File: src/rtl/fetch_stage_pkg.sv
// Shared fetch-path types and sizing for the CPU front end.
package cpuPkg;

    localparam int unsigned PC_WIDTH    = 8;
    localparam int unsigned INSTR_WIDTH = 32;
    localparam int unsigned BUF_DEPTH   = 2;

    typedef logic [PC_WIDTH-1:0]    pc_t;
    typedef logic [INSTR_WIDTH-1:0] instr_t;

    localparam pc_t RESET_PC = PC_WIDTH'(0);

    typedef struct packed {
        pc_t    pc;
        instr_t instr;
    } fetch_entry_t;

endpackage

File: src/rtl/fetch_stage_if.sv
// Instruction-memory, redirect and decode-side signals of the fetch stage.
interface fetch_stage_if;
    import cpuPkg::*;

    logic   imem_req;
    pc_t    imem_addr;
    instr_t imem_rdata;
    logic   redirect_valid;
    pc_t    redirect_pc;
    logic   stall;
    logic   if_valid;
    instr_t if_instr;
    pc_t    if_pc;
    logic   if_ready;

    modport master (
        output imem_req, imem_addr, if_valid, if_instr, if_pc,
        input  imem_rdata, redirect_valid, redirect_pc, stall, if_ready
    );

    modport slave (
        input  imem_req, imem_addr, if_valid, if_instr, if_pc,
        output imem_rdata, redirect_valid, redirect_pc, stall, if_ready
    );

endinterface

File: src/rtl/fetch_buffer.sv
// Two-entry fall-through FIFO of fetched {pc, instr} entries.
module fetch_buffer
    import cpuPkg::*;
(
    input  logic         clk,
    input  logic         rst_n,
    input  logic         push,
    input  logic         pop,
    input  logic         clear,
    input  fetch_entry_t push_data,
    output fetch_entry_t head_c,
    output logic         full,
    output logic         empty,
    output logic [1:0]   count
);

    localparam int unsigned CNT_W = 2;

    fetch_entry_t     mem_q [BUF_DEPTH];
    logic             rd_ptr_q;
    logic             wr_ptr_q;
    logic [CNT_W-1:0] count_q;
    logic             bypass;
    logic             do_wr;
    logic             do_rd;

    // An arriving entry popped while the store is empty passes straight through.
    always_comb begin
        bypass = (count_q == '0) && push && pop;
        do_wr  = push && !bypass;
        do_rd  = pop && (count_q != '0);
    end

    always_ff @(posedge clk or negedge rst_n) begin
        if (!rst_n) begin
            for (int i = 0; i < BUF_DEPTH; i++) begin
                mem_q[i] <= '0;
            end
            rd_ptr_q <= 1'b0;
            wr_ptr_q <= 1'b0;
            count_q  <= '0;
        end else if (clear) begin
            rd_ptr_q <= 1'b0;
            wr_ptr_q <= 1'b0;
            count_q  <= '0;
        end else begin
            if (do_wr) begin
                mem_q[wr_ptr_q] <= push_data;
                wr_ptr_q        <= ~wr_ptr_q;
            end
            if (do_rd) begin
                rd_ptr_q <= ~rd_ptr_q;
            end
            count_q <= count_q + CNT_W'(do_wr) - CNT_W'(do_rd);
        end
    end

    // Head shows zeros when nothing is stored or arriving.
    always_comb begin
        head_c = '0;
        if (count_q != '0) begin
            head_c = mem_q[rd_ptr_q];
        end else if (push) begin
            head_c = push_data;
        end
    end

    assign full  = (count_q == CNT_W'(BUF_DEPTH));
    assign empty = (count_q == '0) && !push;
    assign count = count_q;

endmodule

File: src/rtl/fetch_stage.sv
// Fetch stage: PC sequencing, memory request issue and decode hand-off buffer.
module fetch_stage
    import cpuPkg::*;
(
    input  logic          clk,
    input  logic          rst_n,
    fetch_stage_if.master bus
);

    pc_t          pc_q;
    pc_t          req_pc_q;
    logic         inflight_q;
    logic         req_c;
    logic         push;
    logic         pop;
    logic         buf_full;
    logic         buf_empty;
    logic [1:0]   buf_count;
    logic [1:0]   occupancy;
    fetch_entry_t push_data;
    fetch_entry_t head_c;

    // Issue only while stored plus outstanding work leaves room in the buffer.
    always_comb begin
        occupancy       = buf_count + 2'(inflight_q);
        req_c           = rst_n && !bus.stall && !bus.redirect_valid
                          && !buf_full && (occupancy < 2'd2);
        push            = inflight_q && !bus.redirect_valid;
        pop             = !buf_empty && bus.if_ready && !bus.stall && !bus.redirect_valid;
        push_data.pc    = req_pc_q;
        push_data.instr = bus.imem_rdata;
    end

    always_ff @(posedge clk or negedge rst_n) begin
        if (!rst_n) begin
            pc_q       <= RESET_PC;
            req_pc_q   <= RESET_PC;
            inflight_q <= 1'b0;
        end else begin
            inflight_q <= req_c;
            if (bus.redirect_valid) begin
                pc_q <= bus.redirect_pc;
            end else if (req_c) begin
                req_pc_q <= pc_q;
                pc_q     <= pc_q + PC_WIDTH'(1);
            end
        end
    end

    fetch_buffer u_buffer (
        .clk       (clk),
        .rst_n     (rst_n),
        .push      (push),
        .pop       (pop),
        .clear     (bus.redirect_valid),
        .push_data (push_data),
        .head_c    (head_c),
        .full      (buf_full),
        .empty     (buf_empty),
        .count     (buf_count)
    );

    assign bus.imem_req  = req_c;
    assign bus.imem_addr = pc_q;
    assign bus.if_valid  = !buf_empty;
    assign bus.if_instr  = head_c.instr;
    assign bus.if_pc     = head_c.pc;

endmodule

File: src/flat_wrapper.sv
// flat-port wrapper written by rule: the top's interface ports become plain ports
module fetch_stage_flat import cpuPkg::*;
  (clk, rst_n, bus_imem_req, bus_imem_addr, bus_if_valid, bus_if_instr, bus_if_pc, bus_imem_rdata, bus_redirect_valid, bus_redirect_pc, bus_stall, bus_if_ready);
  fetch_stage_if bus_i ();
  input  logic clk;
  input  logic rst_n;
  output wire logic [$bits(bus_i.imem_req)-1:0] bus_imem_req;
  output wire logic [$bits(bus_i.imem_addr)-1:0] bus_imem_addr;
  output wire logic [$bits(bus_i.if_valid)-1:0] bus_if_valid;
  output wire logic [$bits(bus_i.if_instr)-1:0] bus_if_instr;
  output wire logic [$bits(bus_i.if_pc)-1:0] bus_if_pc;
  input wire logic [$bits(bus_i.imem_rdata)-1:0] bus_imem_rdata;
  input wire logic [$bits(bus_i.redirect_valid)-1:0] bus_redirect_valid;
  input wire logic [$bits(bus_i.redirect_pc)-1:0] bus_redirect_pc;
  input wire logic [$bits(bus_i.stall)-1:0] bus_stall;
  input wire logic [$bits(bus_i.if_ready)-1:0] bus_if_ready;
  assign bus_imem_req = bus_i.imem_req;
  assign bus_imem_addr = bus_i.imem_addr;
  assign bus_if_valid = bus_i.if_valid;
  assign bus_if_instr = bus_i.if_instr;
  assign bus_if_pc = bus_i.if_pc;
  assign bus_i.imem_rdata = bus_imem_rdata;
  assign bus_i.redirect_valid = bus_redirect_valid;
  assign bus_i.redirect_pc = bus_redirect_pc;
  assign bus_i.stall = bus_stall;
  assign bus_i.if_ready = bus_if_ready;
  fetch_stage u_core (.clk(clk), .rst_n(rst_n), .bus(bus_i));
endmodule
File: config.mk
export PLATFORM = asap7
export DESIGN_NAME = fetch_stage_flat
export DESIGN_NICKNAME = d
export VERILOG_FILES = /design/src/rtl/fetch_stage_pkg.sv /design/src/rtl/fetch_stage_if.sv /design/src/rtl/fetch_buffer.sv /design/src/rtl/fetch_stage.sv /design/src/flat_wrapper.sv
export SDC_FILE = /design/constraint.sdc
export NUM_CORES = 1
export LEC_CHECK = 0
export BUFFER_PORTS_ARGS = -buffer_cell BUFx2_ASAP7_75t_R
export CORE_MARGIN = 1
export CORE_UTILIZATION = 40
export CORNER = TC
export DETAILED_ROUTE_END_ITERATION = 10
export PLACE_DENSITY = 0.68
export RECOVER_POWER = 25
export SETUP_SLACK_MARGIN = 30.0
export SYNTH_ARGS = -nofsm -noshare
export SYNTH_HDL_FRONTEND = slang
export SYNTH_SLANG_ARGS = --single-unit
export TNS_END_PERCENT = 50
File: constraint.sdc
# times in ps, capacitances in fF
create_clock -name clk -period 280 [get_ports clk]
set_input_delay 0 -clock clk [delete_from_list [all_inputs] [get_ports clk]]
set_output_delay 0 -clock clk [all_outputs]
set_load 5 [all_outputs]
## Yosys cells after proc, flatten, opt, wreduce, memory -nomap -nowiden

Index checks and enable logic that the tools add are counted.

- $add $sub $neg: 4
- $mul: 0
- Div/mod/pow operators: 0
- Order comparisons: 4
- Eq/ne operators: 1
- Shift-type cells: 0
- Multiplexer cells: 15
- Bitwise gates (word level): 5
- Reductions and logical operators: 27

Operator list:

| kind | count |
|---|---|
| 2-to-1 mux 40 bit | 6 |
| bitwise mux 80 bit | 1 |
| demux 40 bit (select 1 bit) | 1 |
| 2-to-1 mux 8 bit | 2 |
| logical AND 1 bit | 14 |
| adder 8 x 1 -> 8 bit (second input constant) | 1 |
| nonzero test 2 bit | 4 |
| zero test 1 bit | 6 |
| adder 2 x 1 -> 2 bit | 2 |
| >= comparator 2 bit (second input constant) | 2 |
| 2-to-1 mux 1 bit | 4 |
| NOT 1 -> 2 bit | 2 |
| AND reduction 2 bit | 2 |
| NOT 1 bit | 3 |
| equality test 2 bit (second input constant) | 1 |
| zero test 2 bit | 1 |
| less-than comparator 2 x 1 -> 1 bit (second input constant) | 1 |
| less-than comparator 2 bit (second input constant) | 1 |
| 2-to-1 mux 2 bit | 1 |
| subtractor 2 x 1 -> 2 bit | 1 |

- Register bits: 101
- Latch bits: 0
- RAM bits: 0
- ROM bits: 0
- Input port bits: 45
- Output and inout port bits: 50
- Word-level logic and storage cells: 66
- Memories kept: 0

## Logic depth before layout (Yosys ltp)

Gate-level depths: netlist of run 1.

- Word-level depth: 14
- Gate-level depth with buffers: 8
- Depth with buffers taken out: 5

## Modules after synthesis

Synthesis of run 1 repeated with hierarchy kept, for this count alone.

- Cells, all modules: 622
- Area, all modules: 83.981 um2

By module, submodules not included:

| module | times used | cells an instance | area an instance (um2) | seq. area each (um2) |
|---|---|---|---|---|
| fetch_buffer | 1 | 514 | 69.138 | 31.843 |
| fetch_stage | 1 | 108 | 14.842 | 6.444 |

## Least setup slack after synthesis of run 1

No wires, ideal clock.

- Path type: register to register
- Start point: register u_core.inflight_q
- End point: register u_core.req_pc_q[6]
- Library setup time: 18.8 ps
- Data arrival time: 229.7 ps
- Required time: 261.2 ps
- Slack: 31.5 ps
- Cell stages (with the launch flop): 9
- Path buffers: 3
- Period minus slack after synthesis: 248.5 ps
- Cells stage by stage: DFFASRHQNx1 > BUFx6f > OAI21x1 > AO211x2 > INVx4 > BUFx12f > BUFx4f > NAND2x1 > OA21x2

- Word-level cells in the longest chain between the ends: 4

RTL lines:

| element | RTL line | text |
|---|---|---|
| from (decl) | fetch_stage.sv:12 | `logic inflight_q;` |
| from (signal assigned) | fetch_stage.sv:40 | `inflight_q <= req_c;` |
| adder 2 x 1 -> 2 bit | fetch_stage.sv:25 | `occupancy = buf_count + 2'(inflight_q);` |
| less-than comparator 2 bit | fetch_stage.sv:27 | `&& !buf_full && (occupancy < 2'd2);` |
| logical AND 1 bit | fetch_stage.sv:27 |  |
| net bus_imem_req | flat_wrapper.sv:7 | `output wire logic [$bits(bus_i.imem_req)-1:0] bus_imem_req;` |
| AND reduction 2 bit (no line) | - |  |
| to (signal assigned) | fetch_stage.sv:44 | `req_pc_q <= pc_q;` |
| to (decl) | fetch_stage.sv:11 | `pc_t req_pc_q;` |

The timed path passes the listed nets, and every way through them passes these cells.
A chain may end at the register's enable or synchronous reset.

## Final worst setup path of run 1

- Start point: register u_core.u_buffer.rd_ptr_q
- End point: output port bus_if_instr[23]

- Word-level cells in the longest chain between the ends: 5

RTL lines:

| element | RTL line | text |
|---|---|---|
| from (decl) | fetch_buffer.sv:20 | `logic rd_ptr_q;` |
| from (signal assigned) | fetch_buffer.sv:52 | `rd_ptr_q <= ~rd_ptr_q;` |
| NOT 1 -> 2 bit (implied by the code) | fetch_buffer.sv:62 | `head_c = mem_q[rd_ptr_q];` |
| 2-to-1 mux 40 bit (implied by the code) (3 in a row) | fetch_buffer.sv:62 |  |
| 2-to-1 mux 40 bit | fetch_buffer.sv:61 | `if (count_q != '0) begin` |
| to (decl) | flat_wrapper.sv:10 | `output wire logic [$bits(bus_i.if_instr)-1:0] bus_if_instr;` |

No other way between the ends. The select of a mux whose other input is x is not followed.

==> results of run 1 <==
## worst max-delay path by stage
| stage | startpoint | end | slack [ps] | cells after the start |
|---|---|---|---|---|
| floorplan | u_core.inflight_q | u_core.req_pc_q[6] | 32 | 8 |
| global placement | u_core.u_buffer.count[1] | u_core.u_buffer.rd_ptr_q | 27 | 5 |
| detailed placement | u_core.u_buffer.count[1] | u_core.u_buffer.rd_ptr_q | 25 | 5 |
| CTS | u_core.u_buffer.count[0] | bus_if_pc[1] | -13 | 6 |
| global route | u_core.u_buffer.rd_ptr_q | bus_if_instr[19] | -28 | 6 |
| finish | u_core.u_buffer.rd_ptr_q | bus_if_instr[23] | -17 | 6 |
## where the power goes
part           total, µW  internal [µW]  switching [µW]
registers            538            480            58.0
clock network        233           93.2             140
logic                338            172             166
total               1110            744             364
## what timing repair did
item	4_1_cts	5_1_grt
setup endpoints to repair	73	138
gates resized for setup	79	40
hold endpoints to repair	177	2
cloned	10	8
setup buffers	9	2
hold buffers	123	2
pin swaps	2	38
## kinds of logic after synthesis
group           Yosys count  synth area share
simple gates            165             0.176
flops                   101             0.463
compound gates          200             0.253
buf+inv                 147             0.103
other cells               1          0.000529
xor+xnor                  2           0.00405
## metal layers
layer,part of all wire,global-route usage
M2,0.35,0.214
M3,0.48,0.174
M4,0.14,0.0242
M5,0.026,0.0254
M6,0,0
M7,0,0
## worst min-delay path, cell delays in order
cell and delay [ps]:
BUFx2 15, BUFx2 18, BUFx2 20, AND3x1 16
AO21x1 18
## cell type report
cell class | count | area, µm² | share of cell area
Clock inverter | 3 | 0.233 | 0.00208
Multi-Input combinational cell | 368 | 36.6 | 0.326
Sequential cell | 101 | 38.3 | 0.341
Tie cell | 101 | 4.42 | 0.0394
Tap cell | 104 | 3.03 | 0.0270
Timing Repair Buffer | 270 | 24.0 | 0.214
Clock buffer | 12 | 1.37 | 0.0122
Inverter | 96 | 4.26 | 0.0380
## cell usage in the layout (no fill, tap or decap), drive strengths merged, types with 2 or more instances in the layout
cell type	count
OR3	44
AO21	77
NAND2	54
AND4	2
DFFASRHQN	101
TIEHI	101
INV	99
AO22	5
OR4	2
AND3	47
AOI21	18
OA21	49
XNOR2	2
NOR2	8
BUF	282
OR2	2
OAI21	2
AO31	2
OA211	44
AND2	4
AND5	2
## flip-flops by register name, summed over array words and instances (netlist names)
register,count
u_core.u_buffer.wr_ptr_q,1
u_core.u_buffer.count,2
u_core.req_pc_q,8
u_core.u_buffer.mem_q,80
u_core.u_buffer.rd_ptr_q,1
u_core.inflight_q,1
u_core.bus.imem_addr,8
## per-stage QoR
step | util | TNS (ps) | setup slack [ps] | std cells
2_1_floorplan | - | 0 | 31.5 | 716
3_3_place_gp | 0.473 | 0 | 27.4 | 886
3_5_place_dp | 0.473 | 0 | 25.4 | 886
4_1_cts | 0.545 | -382 | -12.5 | 1043
5_1_grt | 0.558 | -1381 | -27.8 | 1055
6_report | 0.558 | -754 | -17.1 | 1055
==> flow_summary.yaml, run 1 <==
outcome:
  status: "finished with violations"
  violations: "slew limit, setup timing"
routing:
  route.detailed.drc: 0
  wl_per_cell_um: 1.94
  vias: 7031
  first_pass_iters: 3
  postRouteAntennaNets: 0
  m4_length_um: 286
  vias_per_cell: 6.66
  drt_wl_total_um: 2050
  first_iter_violations: 199
  wl_m2_um: 726
  routed-wl-m3_um: 979
timing:
  max_freq_mhz: 3370
  hold_viol_final: 0
  fin_skew_ps: 4.20
  post-route-min-period_ps: 297
  min_period_over_period: 1.06
  final-max-slew-violation-count: 101
  whs_ps: 4.30
  setup_viol: 82
  worstMarginPinSlew_ps: 434
  worst_slack_ps: -17.1
  rsz0062_at_grt: "yes"
  maxSlewHeadroom: -0.356
yosys:
  synth_warnings: 1
  synth_commonest_cells: "DFFASRHQNx1 (101), INVx1 (95), AO21x1 (77)"
  synthCells: 616
  yosysTopAreaCellShare: 0.463
  synth_cell_types: 31
  postSynth.asyncResetShare: 1.00
  ys.flop_type: "DFFASRHQNx1"
  syn_avg_cell_area_um2: 0.134
  netlist_area_um2: 82.7
  ys_ff_latch: 101
  synth.area.top_cells: "DFFASRHQNx1 (46%), AO21x1 (8.1%), OA211x2 (6.2%), OA21x2 (6.0%), NAND2x1 (5.6%)"
  yosysMostFrequentCell: "DFFASRHQNx1"
  ys_seq_area_frac: 0.463
  synth_top_area_cell: "DFFASRHQNx1"
cells_and_area:
  n_fill_cell: 1034
  nets: 992
  diodes: 0
  fin_area_um2: 112
  syn_to_final_growth_pct: 35.6
  drive_gt1_frac: 0.416
worst_hold_path:
  hp-start: "bus_imem_rdata[5]"
  min_path_cells: 5
  hp-class: "primary input to flip-flop"
  hold_end: "u_core.u_buffer.mem_q[45]"
global_route:
  grt_max_degree: 101
  grt_overflow: 0
  grt_pass1_wl_um: 3090
  grt_pass1_vias: 6309
  grt_use_total: 0.0890
setup_path:
  critPathSlowestCell: "DFFASRHQNx1"
  reg2reg_slack_ps: -16
  crit_family: "buffers and inverters"
  r2r-end: "u_core.u_buffer.mem_q[51]"
  crit_path_cell_trace: "BUFx3 -> BUFx6f -> NAND2x1 -> OA211x2 -> AO21x1 -> BUFx2"
  worstSetupEndpointType: "primary output"
  path_max_fanout: 7
  arrival_ps: 297
  critPathRequiredTime_ps: 280
  reg2reg_from: "u_core.u_buffer.count[0]"
  crit_type: "flip-flop to primary output"
  max_stage_delay_ps: 75
  cp-start-kind: "flip-flop"
  crit_buf_inv: 3
  worst-r2r-cell-count: 7
floorplan:
  fp.dieH_um: 16.4
  die_w_um: 16.4
  die_area_um2: 268
  initial_core_util: 0.412
  ios: 95
  core-area_um2: 201
  fp-row-count: 52
power:
  total_power_uw: 1110
  p_per_area_nw_per_um2: 9890
  p_leak_uw: 0.0966
  max-vdd-ir-drop_mv: 3.08
placement:
  placed_area_um2: 95.1
  place_congestion: 0.532
  io_buffers: 94
  dp_hpwl_um: 1130
cts:
  cts_root_buf: "BUFx4"
  clock_sinks: 101
  clockBufferDepth: 2
  cts_tree: "built"
  worstSkewPairLatency_ps: 66
  clk_pin_slew_ps: 28
  cts.htree.levels: 3
  cts_made_buffers: 9
run:
  drv_cap: 0
Power figures use the tool's default switching activity.
==> run 2, diff against run 1 <==
SYNTH_HIERARCHICAL = 1   (was not set)
SYNTH_MINIMUM_KEEP_SIZE = 0   (was not set)
clock period = 345 ps   (was 280 ps; I/O delays follow)
==> run 2 against run 1 <==
  * Register-to-register slack gained 26 ps
  * Highest routed layer unchanged
  * Combinational power shrank 17%
  * Clock-buffer cell count grew 2
  * Critical path depth grew 5
  * Final cell count shrank 0.28%
  * The run ends with slew limit unresolved
  * Largest cell class is now multi-input gates
==> flow_summary.yaml, run 2 <==
setup_path:
  max_stage_delay_ps: 65
  arrival_ps: 383
  path_common_cell: "BUFx6f"
  critPathRequiredTime_ps: 393
  worstSetupEndpointType: "flip-flop"
  crit_type: "flip-flop to flip-flop"
  worst-r2r-cell-count: 11
  critPathSlowestCell: "DFFASRHQNx1"
  reg2reg_from: "u_core/inflight_q"
  cp-start-kind: "flip-flop"
  crit_buf_inv: 4
  path_max_fanout: 4
  crit_family: "simple AND/OR/NAND/NOR gates"
  reg2reg_slack_ps: 10
  r2r-end: "u_core/u_buffer/mem_q[19]"
  crit_path_cell_trace: "NOR2x1 -> INVx1 -> AND2x4 -> OR4x1 -> INVx2 -> AND3x4 -> OR4x2 -> BUFx6f -> BUFx6f -> NAND2x2 -> OA21x2"
cts:
  clock_sinks: 101
  clk_pin_slew_ps: 27
  cts.htree.levels: 3
  cts_made_buffers: 9
  cts_root_buf: "BUFx4"
  worstSkewPairLatency_ps: 66
  cts_tree: "built"
  clockBufferDepth: 2
power:
  clockPowerShare: 0.224
  total_power_uw: 920
  power.switching_uw: 286
  p_sw_frac: 0.311
  seq_power_share: 0.470
  p_comb_frac: 0.307
  internal-power_uw: 633
  max-vdd-ir-drop_mv: 2.47
  p_per_area_nw_per_um2: 8300
  p_leak_uw: 0.0922
routing:
  first_iter_violations: 117
  drt_wl_total_um: 1800
  route.detailed.drc: 0
  postRouteAntennaNets: 0
  wl_per_cell_um: 1.71
  vias_per_cell: 6.27
  vias: 6597
  first_pass_iters: 3
timing:
  post-route-min-period_ps: 335
  hold_viol_final: 0
  rsz0062_at_grt: "yes"
  worst_slack_ps: 10.4
  fin_skew_ps: 4.46
  maxSlewHeadroom: -0.517
  max_freq_mhz: 2990
  whs_ps: 5.37
  min_period_over_period: 0.970
  setup_viol: 0
  final-max-slew-violation-count: 102
  worstMarginPinSlew_ps: 485
placement:
  io_buffers: 94
  place_congestion: 0.529
  placed_area_um2: 96.0
  dp_hpwl_um: 1100
  dp_slack_ps: 21.3
yosys:
  postSynth.asyncResetShare: 1.00
  ys_seq_area_frac: 0.456
  ys.flop_type: "DFFASRHQNx1"
  synth_commonest_cells: "AO21x1 (124), DFFASRHQNx1 (101), NOR2x1 (87)"
  netlist_area_um2: 84.0
  yosysMostFrequentCell: "AO21x1"
  ys_ff_latch: 101
  synthCells: 622
  yosysTopAreaCellShare: 0.456
  synth_warnings: 34
  syn_avg_cell_area_um2: 0.135
  synth.area.top_cells: "DFFASRHQNx1 (46%), AO21x1 (13%), NOR2x1 (9.1%), OA21x2 (6.3%), NAND2x1 (5.3%)"
  synth_top_area_cell: "DFFASRHQNx1"
  synth_cell_types: 33
cells_and_area:
  diodes: 0
  top_register: "u_core/u_buffer/mem_q"
  n_fill_cell: 1118
  drive_gt1_frac: 0.382
  fin_area_um2: 111
  final_common_cell: "BUFx2"
  multi_input_area_um2: 38.5
  layout_common_cells: "BUFx2 (220), AO21x1 (124), DFFASRHQNx1 (101), TIEHIx1 (101), NOR2x1 (87)"
  syn_to_final_growth_pct: 32.0
  regArea_um2: 38.3
  nets: 988
  largest_reg_flops: 80
floorplan:
  core-area_um2: 206
  fp-row-count: 53
  fp.dieH_um: 16.5
  initial_core_util: 0.407
  ios: 95
  die_w_um: 16.5
  die_area_um2: 272
global_route:
  grt_pass1_vias: 6100
  grt_pass1_wl_um: 2800
  grt_overflow: 0
  grt_use_total: 0.0789
  grt_max_degree: 102
worst_hold_path:
  hold_end: "u_core/u_buffer/mem_q[57]"
  hp-class: "primary input to flip-flop"
  hp-start: "bus_imem_rdata[17]"
  min_path_cells: 5
outcome:
  status: "finished with violations"
  violations: "slew limit"
run:
  drv_cap: 0
[run 2: cell count changes in the layout (fill, tap and decap cells not counted), sizes merged, moves of 3 or more]
cell   change
AO22       -5
INV       -30
OA211     -41
OR3       -38
NOR2      +79
NAND2      -3
AND2       +3
NOR3       +3
BUF        -9
OA21       +3
AND3       -3
AO21      +47
AOI21     -16
AO221      +3
[run 2: stage by stage]
| step | util | cells | TNS (ps) |
|---|---|---|---|
| 6_report | 0.537 | 1052 | 0 |
| 5_1_grt | 0.537 | 1052 | -0.204 |
| 4_1_cts | 0.520 | 1037 | 0 |
| 3_5_place_dp | 0.465 | 897 | 0 |
| 3_3_place_gp | 0.465 | 897 | 0 |
| 2_1_floorplan | - | 721 | -295 |
[run 2: cells by family (layout without fill, tap and decap cells)]
logic type / after synthesis / after routing / synth area share
DFF: 101 / 101 / 0.456
and+or+nand+nor: 207 / 207 / 0.220
buffers and inverters: 117 / 342 / 0.0983
xor gates and xnor gates: 4 / 4 / 0.00781
AOI/OAI and AO/OA: 191 / 191 / 0.217
other: 2 / 101 / 0.00104
[run 2: how the worst max path moves through the flow]
| stage | slack [ps] | cells past startpoint | start | to |
|---|---|---|---|---|
| 4_1_cts | 15 | 10 | u_core/inflight_q | u_core/u_buffer/mem_q[12] |
| 3_5_place_dp | 21 | 10 | u_core/inflight_q | u_core/u_buffer/mem_q[13] |
| 5_1_grt | -0.2 | 11 | u_core/inflight_q | u_core/u_buffer/mem_q[37] |
| 6_report | 10 | 11 | u_core/inflight_q | u_core/u_buffer/mem_q[19] |
| 2_1_floorplan | -7 | 11 | u_core/u_buffer/count[1] | u_core/u_buffer/mem_q[32] |
| 3_3_place_gp | 26 | 10 | u_core/inflight_q | u_core/u_buffer/mem_q[16] |
[run 2: power by group through the flow]
| stage | combinational (µW) | sequential [µW] | clock [µW] |
|---|---|---|---|
| 6_report | 282 | 432 | 206 |
| 3_3_place_gp | 251 | 438 | 0 |
| 3_5_place_dp | 253 | 439 | 0 |
| 2_1_floorplan | 211 | 433 | 0 |
| 5_1_grt | 297 | 435 | 217 |
| 4_1_cts | 279 | 429 | 208 |
[run 2: tightest hold or removal path: stages]
cell and delay (ps):
BUFx2 15, BUFx2 17, BUFx2 18, BUFx2 19, AO21x1 20
[run 2: repair_timing]
| item | 4_1_cts | 5_1_grt |
|---|---|---|
| gates cloned | 1 | 7 |
| pin swaps | 0 | 5 |
| setup endpoints to repair | 106 | 131 |
| hold buffers | 124 | 1 |
| setup buffers | 1 | 7 |
| endpoints found under the hold margin | 176 | 1 |
| resized for setup | 4 | 44 |
[run 2: cell type report]
type                    count  area share
inverters                  69      0.0276
clock buffers              14      0.0164
well taps                 106      0.0279
repair buffers            259       0.196
flip-flops and latches    101       0.345
tie cells                 101      0.0399
multi-input cells         402       0.347
[run 2: per-layer routing]
metal	global-route usage	vias up	wire length, µm
M6	0	0	0
M7	0	-	0
M5	0.0266	0	58
M3	0.161	361	892
M1	-	2564	-
M4	0.0192	60	160
M2	0.180	3612	690
==> run 3, diff against run 2 <==
CORE_UTILIZATION = 60   (was 40)
PLACE_DENSITY = 0.91   (was 0.68)
==> run 3 against run 2 <==
  * The run still ends with slew limit unresolved
  * Final cell count down 1.0%
  * Power grew 2.8%
  * Critical path depth unchanged
  * Sequential share of layout area is 0.32 points lower
  * Cell area grew 0.93%
  * Setup slack lost 10 ps
  * Clock skew fell by 0.37 ps
  * Highest routed layer unchanged
==> flow_summary.yaml, run 3 (same netlist as run 2, synthesis figures left out) <==
cells_and_area:
  fin_area_um2: 112
  syn_to_final_growth_pct: 33.2
  final_util: 0.818
  n_fill_cell: 489
  top_register: "u_core/u_buffer/mem_q"
  largest_reg_flops: 80
  nets: 995
  drive_gt1_frac: 0.396
  layout.cells.non_filler: 1041
  final_common_cell: "BUFx2"
  layout_common_cells: "BUFx2 (221), AO21x1 (124), DFFASRHQNx1 (101), TIEHIx1 (101), NOR2x1 (79)"
  diodes: 0
routing:
  postRouteAntennaNets: 0
  drt_wl_total_um: 2150
  wl_m2_um: 635
  wl_per_cell_um: 2.06
  first_iter_violations: 193
  vias_per_cell: 6.96
  vias: 7243
  routed-wl-m3_um: 1130
  first_pass_iters: 4
  route.detailed.drc: 0
  m4_length_um: 294
setup_path:
  critPathRequiredTime_ps: 394
  r2r-end: "u_core/u_buffer/mem_q[52]"
  crit_path_cell_trace: "NOR2x1 -> INVx1 -> AND2x4 -> OR4x1 -> INVx2 -> AND3x4 -> NOR3x2 -> BUFx3 -> BUFx12f -> NOR2x1 -> AO21x1"
  worst-r2r-cell-count: 11
  path_max_fanout: 14
  cp-startpoint: "u_core/inflight_q"
  cp-start-kind: "flip-flop"
  path_common_cell: "NOR2x1"
  max_stage_delay_ps: 68
  critPathSlowestCell: "DFFASRHQNx1"
  reg2reg_slack_ps: 0.2
  crit_type: "flip-flop to flip-flop"
  worstSetupEndpointType: "flip-flop"
  reg2reg_from: "u_core/inflight_q"
  critPathCapture: "u_core/u_buffer/mem_q[52]"
  arrival_ps: 394
floorplan:
  die_area_um2: 191
  fp-row-count: 43
  core-area_um2: 137
  ios: 95
  fp.dieH_um: 13.8
  initial_core_util: 0.614
  die_w_um: 13.8
timing:
  fin_skew_ps: 4.09
  setup_viol: 0
  min_period_over_period: 0.999
  post-route-min-period_ps: 345
  maxSlewHeadroom: -0.473
  final-max-slew-violation-count: 102
  worstMarginPinSlew_ps: 471
  whs_ps: 3.08
  max_freq_mhz: 2900
  rsz0062_at_grt: "yes"
  hold_viol_final: 0
global_route:
  grt_overflow: 0
  grt_use_total: 0.122
  grt_pass1_wl_um: 3090
  grt_pass1_vias: 6400
  grt_max_degree: 102
placement:
  dp_hpwl_um: 1080
  placed_area_um2: 94.8
  place_inst: 871
  io_buffers: 94
  place_congestion: 0.563
cts:
  worstSkewPairLatency_ps: 66
  cts_root_buf: "BUFx4"
  cts_tree: "built"
  clockBufferDepth: 2
  cts_made_buffers: 9
  clk_pin_slew_ps: 30
  cts.htree.levels: 3
  clock_sinks: 101
outcome:
  status: "finished with violations"
  violations: "slew limit"
worst_hold_path:
  hp-class: "primary input to flip-flop"
power:
  p_leak_uw: 0.0954
  total_power_uw: 945
  p_per_area_nw_per_um2: 8450
  max-vdd-ir-drop_mv: 4.34
run:
  drv_cap: 0
## run 3: changes by cell type in the layout (fill, tap and decap cells not counted)
cell and delta:
BUFx12f +2, INVx5 +1, INVx2 -1, BUFx6f -3
BUFx12 +1, BUFx2 +1, NOR2x2 +8, BUFx8 -1
INVx6 +1, NOR2x1 -8, INVx4 +1, INVx3 +1
BUFx3 +3, BUFx4f +3
## run 3: metrics by stage
stage,setup TNS [ps],setup WS [ps]
after floorplan,-295,-7.39
after global placement,0,19.6
after detailed placement,0,11.4
after CTS,0,15.0
after global routing,-77.4,-7.16
final,0,0.184
## run 3: cell type report
class | instances | area (µm²) | share of cell area
clock buffers | 13 | 1.65 | 0.0147
inverters | 69 | 3.08 | 0.0275
clock inverters | 3 | 0.306 | 0.00274
repair buffers | 266 | 22.7 | 0.203
well taps | 86 | 2.51 | 0.0224
flip-flops and latches | 101 | 38.3 | 0.342
multi-input cells | 402 | 38.9 | 0.348
tie cells | 101 | 4.42 | 0.0395
## run 3: worst max-delay path, delay by kind of cell, from the launching register on
family | cells | cell delay (ps)
DFF | 1 | 68
buffers and inverters | 4 | 81
AOI/OAI and AO/OA | 1 | 20
and+or+nand+nor | 6 | 153
## run 3: timing repair
action | 4_1_cts | 5_1_grt
hold endpoints to repair | 177 | 1
setup endpoints to repair | 58 | 130
gates resized for setup | 29 | 48
setup buffers | 3 | 11
gates cloned | 5 | 8
hold buffers | 126 | 1
pin swaps | 0 | 10
## run 3: worst min-delay path by stage
stage | from | end | cells after the start
after detailed placement | bus_imem_rdata[0] | u_core/u_buffer/mem_q[40] | 2
after floorplan | rst_n | u_core/bus.imem_addr[0] | 0
after global placement | bus_imem_rdata[16] | u_core/u_buffer/mem_q[56] | 2
final | bus_imem_rdata[23] | u_core/u_buffer/mem_q[63] | 5
after global routing | bus_imem_rdata[24] | u_core/u_buffer/mem_q[64] | 5
after CTS | bus_imem_rdata[0] | u_core/u_buffer/mem_q[40] | 5
## run 3: report_power, final
part / internal, µW / switching [µW] / leakage (µW) / total, µW
Clock: 93.7 / 120 / 0.00248 / 214
Sequential: 384 / 56.1 / 0.0187 / 440
Combinational: 153 / 137 / 0.0742 / 291
Total: 631 / 313 / 0.0954 / 945
## run 3: metal layers
metal	vias up	global-route usage	part of all wire
M1	2578	-	-
M5	0	0.0340	0.039
M7	-	0	0
M4	86	0.0284	0.14
M3	742	0.262	0.53
M2	3837	0.271	0.30
M6	0	0	0
